## config.mk

```make
export PLATFORM = ihp-sg13g2
export DESIGN_NAME = rf_write_ctrl
export DESIGN_NICKNAME = d
export VERILOG_FILES = /design/src/rtl/rf_write_ctrl.sv
export SDC_FILE = /design/constraint.sdc
export NUM_CORES = 1
export LEC_CHECK = 0
export BUFFER_PORTS_ARGS = -buffer_cell sg13g2_buf_4
export CAP_MARGIN = 20
export CORE_AREA = 22 22 85 88
export CTS_CLUSTER_SIZE = 7
export DETAILED_ROUTE_END_ITERATION = 12
export DIE_AREA = 0 0 107 110
export REMOVE_ABC_BUFFERS = 1
export SLEW_MARGIN = 20
export SYNTH_ARGS = -nofsm -noshare
export SYNTH_HDL_FRONTEND = slang
export SYNTH_SLANG_ARGS = --single-unit
```

## constraint.sdc

```tcl
create_clock -name CLK -period 0.85 [get_ports CLK]
set_input_delay 0.085 -clock CLK [delete_from_list [all_inputs] [get_ports CLK]]
set_output_delay 0.085 -clock CLK [all_outputs]
set_load 0.005 [all_outputs]
```

## src/rtl/rf_write_ctrl.sv

```systemverilog
// rf_write_ctrl: round-robin owner of the register-file write port for requesters A and B.
// Define RF_CLEAR_EN to zero every register after reset before any write is accepted.
module rf_write_ctrl #(
  parameter int W = 8,
  parameter int D = 4
) (
  input  logic         CLK,
  input  logic         Reset,
  input  logic         a_valid,
  input  logic [D-1:0] a_addr,
  input  logic [W-1:0] a_data,
  output logic         a_ready,
  input  logic         b_valid,
  input  logic [D-1:0] b_addr,
  input  logic [W-1:0] b_data,
  output logic         b_ready,
  output logic         rf_write_en,
  output logic [D-1:0] rf_waddr,
  output logic [W-1:0] rf_data_in,
  output logic         busy,
  output logic         last_grant
);

  localparam logic PTR_A = 1'b0;
  localparam logic PTR_B = 1'b1;

  logic         ptr_q, ptr_d;
  logic         last_grant_q, last_grant_d;
  logic         rf_write_en_q, rf_write_en_d;
  logic [D-1:0] rf_waddr_q, rf_waddr_d;
  logic [W-1:0] rf_data_in_q, rf_data_in_d;
  logic         run;
  logic         a_fire, b_fire;

`ifdef RF_CLEAR_EN
  typedef enum logic {CLEAR, RUN} state_t;
  state_t       state_q, state_d;
  logic [D-1:0] cnt_q, cnt_d;

  assign run  = (state_q == RUN);
  assign busy = (state_q == CLEAR);
`else
  assign run  = 1'b1;
  assign busy = 1'b0;
`endif

  // Readies never look at their own valid, so a requester cannot loop valid on ready.
  assign a_ready = run && (!b_valid || (ptr_q == PTR_A));
  assign b_ready = run && (!a_valid || (ptr_q == PTR_B));
  assign a_fire  = a_valid && a_ready;
  assign b_fire  = b_valid && b_ready;

  always_comb begin
    ptr_d         = ptr_q;
    last_grant_d  = last_grant_q;
    rf_write_en_d = 1'b0;
    rf_waddr_d    = rf_waddr_q;
    rf_data_in_d  = rf_data_in_q;
`ifdef RF_CLEAR_EN
    state_d = state_q;
    cnt_d   = cnt_q;
    if (state_q == CLEAR) begin
      rf_write_en_d = 1'b1;
      rf_waddr_d    = cnt_q;
      rf_data_in_d  = '0;
      cnt_d         = cnt_q + 1'b1;
      if (cnt_q == {D{1'b1}}) begin
        state_d = RUN;
      end
    end
`endif
    // Readies are zero outside RUN, so a fire never collides with a clear write.
    if (a_fire) begin
      rf_write_en_d = 1'b1;
      rf_waddr_d    = a_addr;
      rf_data_in_d  = a_data;
      ptr_d         = PTR_B;
      last_grant_d  = 1'b0;
    end else if (b_fire) begin
      rf_write_en_d = 1'b1;
      rf_waddr_d    = b_addr;
      rf_data_in_d  = b_data;
      ptr_d         = PTR_A;
      last_grant_d  = 1'b1;
    end
  end

  always_ff @(posedge CLK) begin
    if (Reset) begin
      ptr_q         <= PTR_A;
      last_grant_q  <= 1'b0;
      rf_write_en_q <= 1'b0;
      rf_waddr_q    <= '0;
      rf_data_in_q  <= '0;
`ifdef RF_CLEAR_EN
      state_q       <= CLEAR;
      cnt_q         <= '0;
`endif
    end else begin
      ptr_q         <= ptr_d;
      last_grant_q  <= last_grant_d;
      rf_write_en_q <= rf_write_en_d;
      rf_waddr_q    <= rf_waddr_d;
      rf_data_in_q  <= rf_data_in_d;
`ifdef RF_CLEAR_EN
      state_q       <= state_d;
      cnt_q         <= cnt_d;
`endif
    end
  end

  assign rf_write_en = rf_write_en_q;
  assign rf_waddr    = rf_waddr_q;
  assign rf_data_in  = rf_data_in_q;
  assign last_grant  = last_grant_q;

endmodule

```

After elaboration in Yosys (flattened, before gate mapping)
Cells that the tools add are included.
{"block": "op_classes", "n_mux": 8, "n_bitwise": 1, "n_reduce_logical": 8}
{"op": "$mux 8", "n": 2}
{"op": "$mux 4", "n": 2}
{"op": "$mux 1", "n": 4}
{"op": "$logic_and 1x1->1", "n": 2}
{"op": "$logic_not 1->1", "n": 2}
{"op": "$logic_or 1x1->1", "n": 2}
{"op": "$reduce_bool 2->1", "n": 1}
{"op": "$reduce_or 2->1", "n": 1}
{"op": "$not 1->1", "n": 1}
{"block": "totals", "regBits": 15, "output_inout_bits": 17, "elab_cells": 22, "in_bits": 28}

Logic depth before layout (Yosys ltp)
Gate-level depths: netlist of the first run.
{"block": "depth", "ltp_word": 5, "ltp_mapped": 4, "mapped_depth_nobuf": 3}

Worst setup path after synthesis of the first run
OpenSTA, ideal clock, no wires.
{"block": "synth_timing", "path_kind": "register -> register", "startpoint": "register ptr_q", "endpoint": "register last_grant_q, in the netlist last_grant", "path_stages_with_launch": 5, "synth_period_minus_slack_ns": 0.646, "setup_slack_ns": 0.204, "arrival_time_ns": 0.527, "t_required_ns": 0.732, "setup_time_ns": 0.118, "n_path_buf": 1, "cell_sequence": "dfrbpq_1 -> nand2b_2 -> buf_8 -> a22oi_1 -> nor2_1"}
{"block": "synth_via", "word_cells_on_any_way": 6, "classes_between": "bitwise: 1; reduce/logical: 5"}
{"element": "from (decl)", "line": "27", "text": "logic ptr_q, ptr_d;"}
{"element": "from (signal assigned)", "line": "100", "text": "ptr_q <= ptr_d;"}
{"element": "$logic_or 1x1->1", "line": "49", "text": "assign b_ready = run && (!a_valid || (ptr_q == PTR_B));"}
{"element": "via b_ready", "line": "16", "text": "output logic b_ready,"}
{"element": "$logic_and 1x1->1", "line": "51", "text": "assign b_fire = b_valid && b_ready;"}
{"element": "to (signal assigned)", "line": "101", "text": "last_grant_q <= last_grant_d;"}
{"element": "to (decl)", "line": "28", "text": "logic last_grant_q, last_grant_d;"}
The timed path passes the listed nets, and every way through them passes these cells.
A chain may end at the register's enable or synchronous reset.

Worst setup path in the final report of the first run
{"block": "layout_timing", "startpoint": "register ptr_q", "endpoint": "output a_ready"}
{"block": "layout_via", "elab_chain_cells": 2}
{"element": "$not 1->1", "line": "48", "text": "assign a_ready = run && (!b_valid || (ptr_q == PTR_A));"}
{"element": "$logic_or 1x1->1", "line": "48"}
{"element": "to (decl)", "line": "12", "text": "output logic a_ready,"}
No other way between the ends.

==> results by group, run 1 <==
Drt
  • Iteration-0 DRC Markers: 54
  • Vias post-DR: 741
  • Drt total wl: 3690 um
  • Via/cell ratio: 4.94
  • Antenna viol nets, final: 0
  • Drc violations: 0
  • Drt first pass iters: 5
  • Routed len/inst: 24.6 um

Synth
  • Yosys Warn Count: 1
  • Sequential share of the synthesized area: 52.5%
  • Most common cell in the synthesized netlist: nand3_1
  • Most frequent cells after synthesis: 36 x nand3_1, 15 x dfrbpq_1, 13 x nand2_1, 4 x buf_8
  • Main synth FF type: dfrbpq_1
  • Number of synthesized register bits: 15
  • Mean Syn Cell Area: 16.9 um^2
  • Leading area contributor after synthesis: dfrbpq_1
  • Synthesized instance count: 83
  • Synth cell types: 16
  • Synth top area cells: dfrbpq_1 52%, nand3_1 23%, buf_8 6.7%, nand2_1 6.7%, nor2b_2 1.8%
  • Synth top area share: 52.5%
  • Synthesized cell area: 1400 um^2

Timing
  • Clock Skew: 3.52 ps
  • RSZ-0062 raised after global routing: yes
  • Final hold viol count: 0
  • Final setup viols: 0
  • Max-fanout violation count: 0
  • Slew headroom: 92.9%
  • Post-route setup slack: 60.9 ps
  • Worst-margin pin slew: 178 ps
  • Crit path time final: 789 ps
  • Fmax: 1270 MHz
  • Fin Hold WS: 42.7 ps
  • Period utilisation layout: 92.8%
  • Fin. max-slew vios: 0

Worst setup path
  • Crit path max fanout: 8
  • Arrival time worst endpoint: 700 ps
  • Cells along the critical path: nand2_2, buf_4, buf_4
  • Type of the worst setup path: flip-flop to output pin
  • CP required: 760 ps
  • Crit path max-delay family: flip-flops
  • Top cell by count, worst path: buf_4
  • Largest stage delay on the critical path: 200 ps
  • Startpoint Class: flip-flop
  • Critical Path Stages: 3
  • Endpoint class of the critical path: output pin
  • Critical path buffers and inverters: 2
  • R2R cell count: 4
  • CP max stage cell: dfrbpq_1

Pwr
  • Tot Pwr: 1.55 mW
  • PD cells: 721 nW/um^2
  • Leakage: 131 nW
  • Worst VDD drop: 6080 uV

Die
  • Die area: 11800 um^2
  • Initial Util: 34.7%
  • Tapcells: 0
  • IO Pins: 45
  • Die height: 110 um
  • Die Wd: 107 um
  • Core box area: 4040 um^2
  • Std cell rows: 17

Final layout
  • Fin nets: 179
  • Non-Filler Instances: 150
  • ANT cells: 0
  • Cell area after layout: 2150 um^2
  • Fraction of layout cells with a size suffix above 1: 38.0%
  • Area delta synth->final: 53.2%

Global route
  • Global route overflow: 0
  • Vias in the first global route: 774
  • Pin count of the biggest net entering global routing: 9
  • First-pass GRT wire length: 5470 um
  • Antenna violations before repair: 0
  • Tot GR Track Use: 4.60%

Place
  • Place WS: 70.6 ps
  • Hpwl dp: 3110 um
  • Placed cells: 140
  • RD Place Congestion: 0.493
  • I/O Buffers: 43
  • Post-placement cell area: 2060 um^2

Clock tree
  • Root Driver: buf_2
  • Max Root-Sink Buffers: 2
  • Total CTS buffers: 5
  • Sink Count: 15
  • Later-pin clock latency in the skew report: 190 ps
  • Htree depth: 2
  • CTS tree: built
  • Reg clk slew, reported paths: 50 ps

Worst hold path
  • Tightest Hold Check Type: input pin to flip-flop
  • WHS Path Cells: 2

Run status
  • Outcome: finished, final reports clean

Run
  • Max-cap violations: 0
[metrics by stage]
| step | setup TNS, ps | utilization [%] |
|---|---|---|
| after floorplan | 0 | - |
| after CTS | 0 | 52.3 |
| after detailed placement | 0 | 51.0 |
| after global placement | 0 | 51.0 |
| final | 0 | 53.1 |
| after global routing | -10.5 | 53.1 |
[metal layers]
| layer | up-vias | track usage [%] | wire length [um] |
|---|---|---|---|
| Metal2 | 318 | 12.3 | 2030 |
| Metal4 | 0 | 0 | 20 |
| Metal3 | 6 | 6.72 | 1640 |
| Metal5 | - | 0 | 0 |
| Metal1 | 417 | - | - |
[registers in the layout, indices dropped and copies added, names as in the netlist]
| register | flops |
|---|---|
| last_grant | 1 |
| rf_write_en | 1 |
| ptr_q | 1 |
| rf_data_in | 8 |
| rf_waddr | 4 |
[worst paths after layout]
path,to,from,slack (ps)
hold reg to reg,rf_data_in[4]$_SDFFE_PP0P_,rf_data_in[4]$_SDFFE_PP0P_,320
hold / removal,rf_write_en$_SDFF_PP0_,Reset,40
setup reg to reg,rf_data_in[5]$_SDFFE_PP0P_,ptr_q$_SDFFE_PP0P_,110
setup / recovery,a_ready,ptr_q$_SDFFE_PP0P_,60
[repair_timing]
action | 4_1_cts | 5_1_grt
endpoints found under the setup margin | 1 | 3
hold buffers | 0 | 0
resized for setup | 1 | 1
setup buffers | 0 | 4
[cell type report]
type | count | area, um^2
Fill cell | 245 | 1890
Sequential cell | 15 | 735
Timing Repair Buffer | 53 | 709
Multi-Input combinational cell | 58 | 524
Tie cell | 16 | 116
Clock buffer | 5 | 45.4
Inverter | 2 | 10.9
Clock inverter | 1 | 5.44
[report_power, final]
part / total, mW / internal (mW) / switching (mW)
Combinational: 0.232 / 0.144 / 0.0879
Sequential: 1.03 / 1.01 / 0.0177
Clock: 0.285 / 0.120 / 0.166
[cells by family after synthesis]
family / synth area share [%]
DFF: 52.5
and+or+nand+nor: 35.4
other: 1.04
AOI/OAI and AO/OA: 2.07
buffers and inverters: 9.07
[placed cells by master, fill, tap and decap left out]
cell      netlist  layout
nand2_2         1       1
buf_4           1      44
a22oi_1         1       1
inv_1           2       3
a21oi_1         2       2
tiehi           1      15
buf_1           1       6
nand2_1        13      13
nand3_1        36      36
nor2b_2         2       2
tielo           1       1
nor2_1          1       1
nor3_2          1       1
dfrbpq_1       15      15
nand2b_2        1       1
buf_2           0       8
Power figures use the tool's default switching activity.
==> inputs of run 2 (changes only) <==
Settings changed: GPL_TIMING_DRIVEN from default to 0.
==> run 2 against run 1 <==
Against the previous run: critical path depth did not move; die area did not move; flip-flop and latch count did not move; clock power barely moved; global-route usage rose by 0.28 points; non-clock buffer count did not move; sequential power barely moved; power barely moved; maximum frequency rose by 0.22%; register-to-register slack barely moved; worst hold slack improved by 12 ps; combinational power barely moved; critical endpoint is now b_ready.
==> results by group, run 2 (synthesized netlist as in run 1, its figures left out) <==
Drt
  • Drt first pass iters: 4
  • Routed len/inst: 25.3 um
  • Antenna viol nets, final: 0
  • DR WL Metal4: 17 um
  • Via/cell ratio: 5.02
  • Drt total wl: 3800 um
  • Iteration-0 DRC Markers: 34
  • Vias post-DR: 753
  • DRT Metal2 WL: 2020 um
  • Drc violations: 0
  • Routed wl Metal3: 1760 um

Die
  • Core box area: 4040 um^2
  • IO Pins: 45
  • Die Wd: 107 um
  • Tapcells: 0
  • Initial Util: 34.7%
  • Die height: 110 um
  • Die area: 11800 um^2
  • Std cell rows: 17

Place
  • Placed cells: 144
  • Place WS: 58.0 ps
  • Hpwl dp: 3230 um
  • RD Place Congestion: 0.500
  • I/O Buffers: 43

Final layout
  • Non-Filler Instances: 150
  • Area delta synth->final: 53.1%
  • Fraction of layout cells with a size suffix above 1: 37.3%
  • Commonest non-fill, non-tap cell in the layout: buf_4
  • Most frequent cells in the layout: 44 x buf_4, 36 x nand3_1, 15 x tiehi
  • FF/Latch Area: 737 um^2
  • Fin nets: 179
  • Multi-input logic area: 524 um^2
  • Max reg flops: 8
  • Filler cells: 233
  • ANT cells: 0

Worst setup path
  • CP max stage cell: dfrbpq_2
  • Largest stage delay on the critical path: 200 ps
  • Crit path max fanout: 8
  • R2R cell count: 4
  • CP required: 760 ps
  • Arrival time worst endpoint: 700 ps
  • Top cell by count, worst path: buf_4
  • Endpoint class of the critical path: output pin
  • Critical path buffers and inverters: 2
  • Reg2reg start: ptr_q$_SDFFE_PP0P_
  • Crit path max-delay family: buffers and inverters
  • Startpoint Class: flip-flop
  • Worst r2r dst: rf_data_in[2]$_SDFFE_PP0P_
  • FF-to-FF setup slack: 100 ps
  • Type of the worst setup path: flip-flop to output pin
  • Cells along the critical path: nand2b_2, buf_4, buf_4

Clock tree
  • Setup bufs post-CTS: 0
  • Htree depth: 2
  • Later-pin clock latency in the skew report: 180 ps
  • Root Driver: buf_2
  • Total CTS buffers: 5
  • Sink Count: 15
  • Max Root-Sink Buffers: 2
  • CTS tree: built
  • Reg clk slew, reported paths: 50 ps

Timing
  • Crit path time final: 787 ps
  • Clock Skew: 5.86 ps
  • RSZ-0062 raised after global routing: no
  • Fin. max-slew vios: 0
  • Final hold viol count: 0
  • Worst-margin pin slew: 191 ps
  • Setup_tns: 0 ps
  • Final setup viols: 0
  • Post-route setup slack: 62.6 ps
  • Period utilisation layout: 92.6%
  • Slew headroom: 92.4%
  • Fmax: 1270 MHz
  • Max-fanout violation count: 0

Run status
  • Outcome: finished, final reports clean

Worst hold path
  • Tightest Hold Check Type: input pin to flip-flop
  • WHS Path Cells: 2
  • Hold wc startpoint: Reset
  • Hold EP: ptr_q$_SDFFE_PP0P_

Global route
  • Vias in the first global route: 838
  • Global route overflow: 0
  • Tot GR Track Use: 4.88%
  • Antenna violations before repair: 0
  • First-pass GRT wire length: 5820 um
  • Pin count of the biggest net entering global routing: 9

Pwr
  • Tot Pwr: 1.55 mW
  • PD cells: 721 nW/um^2
  • Leakage: 134 nW
  • Worst VDD drop: 8870 uV

Run
  • Max-cap violations: 0
## run 2: cell count changes in the layout (fill, tap and decap cells not counted)
cell and delta:
buf_1 +2, buf_2 -2, dfrbpq_1 -1, dfrbpq_2 +1
## run 2: layout make-up
type / count / share of cell area [%]
tie cells: 16 / 5.41
repair buffers: 53 / 32.9
inverters: 2 / 0.508
multi-input cells: 58 / 24.5
clock inverters: 1 / 0.254
flip-flops and latches: 15 / 34.3
clock buffers: 5 / 2.12
## run 2: stage by stage
step	hold WS (ps)	area (um^2)	util, %
after floorplan	138	1390	-
after global placement	245	2010	49.8
after detailed placement	251	2080	51.5
after CTS	49.0	2140	52.9
after global routing	34.5	2140	53.1
final	54.5	2140	53.1
## run 2: how the worst max path moves through the flow
stage / cells past startpoint / slack (ps) / endpoint / startpoint
floorplan: 3 / 210 / last_grant$_SDFFE_PP0P_ / ptr_q$_SDFFE_PP0P_
global placement: 4 / 20 / rf_data_in[2]$_SDFFE_PP0P_ / b_valid
detailed placement: 5 / 60 / rf_data_in[0]$_SDFFE_PP0P_ / a_valid
CTS: 3 / 8 / b_ready / ptr_q$_SDFFE_PP0P_
global route: 3 / 20 / b_ready / ptr_q$_SDFFE_PP0P_
finish: 3 / 60 / b_ready / ptr_q$_SDFFE_PP0P_
## run 2: what timing repair did
item | 4_1_cts | 5_1_grt
gates resized for setup | 2 | 2
hold buffers | 0 | 0
endpoints found under the setup margin | 2 | 1
## run 2: metal layers
layer   global-route usage (%)  part of all wire, %  vias up
Metal5                       0                    0        -
Metal2                    12.2                   53      335
Metal3                    7.68                   46        4
Metal1                       -                    -      414
Metal4                   0.163                 0.45        0
## run 2: power by group
part	internal (mW)	total, mW	switching, mW
registers	1.01	1.03	0.0165
clock network	0.120	0.282	0.162
logic	0.143	0.234	0.0919
## run 2: worst register-to-register path: stages, from the launching register on
cell and delay [ps]:
dfrbpq_2 200, nand2b_2 90, buf_1 160, nand3_1 120, nand3_1 50
==> inputs of run 3 (changes only) <==
Settings changed: ABC_AREA from default to 1, CORE_AREA 22 22 85 88 to default, CORE_MARGIN from default to 22, CORE_UTILIZATION from default to 40, DIE_AREA 0 0 107 110 to default, PLACE_DENSITY from default to 0.69.
==> run 3 against run 2 <==
Against the previous run: die area decreased by 2.5%; design area increased by 10%; critical path depth increased by 4; register-to-register slack got worse by 20 ps; first-iteration DRC count increased by 24%; critical endpoint is now rf_data_in[1]$_SDFFE_PP0P_; wire length decreased by 0.29%; via count increased by 8.2%; sequential power about the same; largest power group unchanged.
==> results by group, run 3 <==
Clock tree
  • Root Driver: buf_2
  • Post-cts sizing count: 7
  • Later-pin clock latency in the skew report: 170 ps
  • CTS Hold Bufs: 0
  • Sink Count: 15
  • Htree depth: 2
  • Max Root-Sink Buffers: 2
  • CTS tree: built
  • Total CTS buffers: 5
  • Reg clk slew, reported paths: 50 ps
  • Setup bufs post-CTS: 0

Timing
  • Final setup viols: 0
  • RSZ-0062 raised after global routing: no
  • Fin. max-slew vios: 0
  • Clock Skew: 1.18 ps
  • Period utilisation layout: 90.8%
  • Worst-margin pin slew: 99.3 ps
  • Slew headroom: 96.0%
  • Final hold viol count: 0
  • Crit path time final: 772 ps
  • Fin Hold WS: 51.7 ps
  • Post-route setup slack: 78.2 ps
  • Fmax: 1300 MHz
  • Max-fanout violation count: 0

Global route
  • First-pass GRT wire length: 6010 um
  • Pin count of the biggest net entering global routing: 9
  • Vias in the first global route: 867
  • Tot GR Track Use: 5.10%
  • Global route overflow: 0
  • Antenna violations before repair: 0

Final layout
  • Non-Filler Instances: 185
  • Fraction of layout cells with a size suffix above 1: 34.1%
  • Max reg flops: 8
  • Commonest non-fill, non-tap cell in the layout: buf_4
  • Area delta synth->final: 47.9%
  • Cell area after layout: 2360 um^2
  • Filler cells: 200
  • ANT cells: 0
  • Fin nets: 214
  • Most frequent cells in the layout: 47 x buf_4, 37 x nand2_1, 25 x inv_1
  • FF/Latch Area: 737 um^2
  • Multi-input logic area: 590 um^2

Synth
  • Sequential share of the synthesized area: 46.1%
  • Most frequent cells after synthesis: 37 x nand2_1, 24 x inv_1, 24 x nand3_1, 15 x dfrbpq_1, 4 x buf_8
  • Synth top area cells: dfrbpq_1 46%, nand2_1 17%, nand3_1 14%, inv_1 8.2%, buf_8 5.9%
  • Number of synthesized register bits: 15
  • Synthesized cell area: 1590 um^2
  • Leading area contributor after synthesis: dfrbpq_1
  • Most common cell in the synthesized netlist: nand2_1
  • Mean Syn Cell Area: 13.4 um^2
  • Yosys Warn Count: 1
  • Synth cell types: 18
  • Synthesized instance count: 119
  • Synth top area share: 46.1%
  • Main synth FF type: dfrbpq_1

Worst setup path
  • Critical path buffers and inverters: 2
  • CP max stage cell: dfrbpq_2
  • Startpoint Class: flip-flop
  • Type of the worst setup path: flip-flop to flip-flop
  • Cells along the critical path: nand2_2, buf_4, nand2_2, buf_4, nand2_1, nand3_1, nand2_1
  • Crit path max-delay family: simple AND/OR/NAND/NOR gates
  • CP required: 910 ps
  • Crit path max fanout: 8
  • Largest stage delay on the critical path: 200 ps
  • Arrival time worst endpoint: 830 ps
  • Endpoint class of the critical path: flip-flop

Die
  • Tapcells: 0
  • IO Pins: 45
  • Die area: 11500 um^2
  • Std cell rows: 16
  • Core box area: 3800 um^2
  • Initial Util: 41.9%
  • Die height: 107 um
  • Die Wd: 107 um

Pwr
  • P_sw: 0.276 mW
  • Leakage: 108 nW
  • Worst VDD drop: 4760 uV
  • Seq pwr share: 65.7%
  • Clock power frac: 17.4%
  • Part of the power in combinational logic: 16.9%
  • Switching Fraction: 17.6%
  • Int Pwr: 1.29 mW
  • PD cells: 665 nW/um^2

Place
  • I/O Buffers: 43
  • Hpwl dp: 3190 um
  • Post-placement cell area: 2270 um^2
  • RD Place Congestion: 0.491
  • Placed cells: 179
  • Place WS: -339 ps

Run
  • Max-cap violations: 0

Worst hold path
  • Tightest Hold Check Type: input pin to flip-flop

Drt
  • Drc violations: 0
  • Routed len/inst: 20.5 um
  • Vias post-DR: 815
  • Drt total wl: 3790 um
  • Antenna viol nets, final: 0
  • Iteration-0 DRC Markers: 42
  • Drt first pass iters: 4
  • Via/cell ratio: 4.41

Run status
  • Outcome: finished, final reports clean
## run 3: cell types whose count changed in the layout (fill, tap and decap cells not counted), sizes merged
cell,delta
nand2,+25
and2,+1
nand3,-12
nor2b,-2
a21oi,-1
nor3,+1
inv,+22
a22oi,-1
nor2,+2
## run 3: final timing paths
| path | start | endpoint | slack, ps | cells after the start |
|---|---|---|---|---|
| max | ptr_q$_SDFFE_PP0P_ | rf_data_in[1]$_SDFFE_PP0P_ | 80 | 7 |
| min | Reset | ptr_q$_SDFFE_PP0P_ | 50 | 2 |
| max reg2reg | ptr_q$_SDFFE_PP0P_ | rf_data_in[1]$_SDFFE_PP0P_ | 80 | 7 |
| min reg2reg | rf_data_in[5]$_SDFFE_PP0P_ | rf_data_in[5]$_SDFFE_PP0P_ | 300 | 2 |
## run 3: through the flow
step	util [%]	setup TNS, ps	power [mW]
global route	62.0	0	1.64
finish	62.0	0	1.57
floorplan	-	0	1.12
detailed placement	59.6	-3890	1.30
global placement	57.7	-553	1.29
CTS	61.4	0	1.58
## run 3: kinds of logic (layout without fill, tap and decap cells)
logic type             after synthesis  after routing  synth area share (%)
other                                2             16                 0.910
DFF                                 15             15                  46.1
buffers and inverters               31             83                  16.0
and+or+nand+nor                     70             70                  36.4
AOI/OAI and AO/OA                    1              1                 0.569
## run 3: metal layers
layer / track usage [%] / routed length (um) / up-vias / part of all wire (%)
Metal5: 0 / 0 / - / 0
Metal4: 0 / 22 / 0 / 0.58
Metal3: 6.85 / 1450 / 5 / 38
Metal2: 14.6 / 2320 / 329 / 61
Metal1: - / - / 481 / -
## run 3: cell type report
| type | count | area share, % |
|---|---|---|
| timing repair buffer | 53 | 31.2 |
| tie | 16 | 4.92 |
| inverter | 24 | 5.54 |
| sequential | 15 | 31.2 |
| clock buffer | 5 | 1.92 |
| clock inverter | 1 | 0.231 |
| multi-input combinational | 71 | 25.0 |
## run 3: power groups by stage
| stage | clock (mW) | sequential, mW | combinational (mW) |
|---|---|---|---|
| detailed placement | 0 | 1.04 | 0.258 |
| global route | 0.304 | 1.03 | 0.298 |
| CTS | 0.286 | 1.03 | 0.264 |
| finish | 0.273 | 1.03 | 0.266 |
| global placement | 0 | 1.04 | 0.244 |
| floorplan | 0 | 1.04 | 0.0795 |
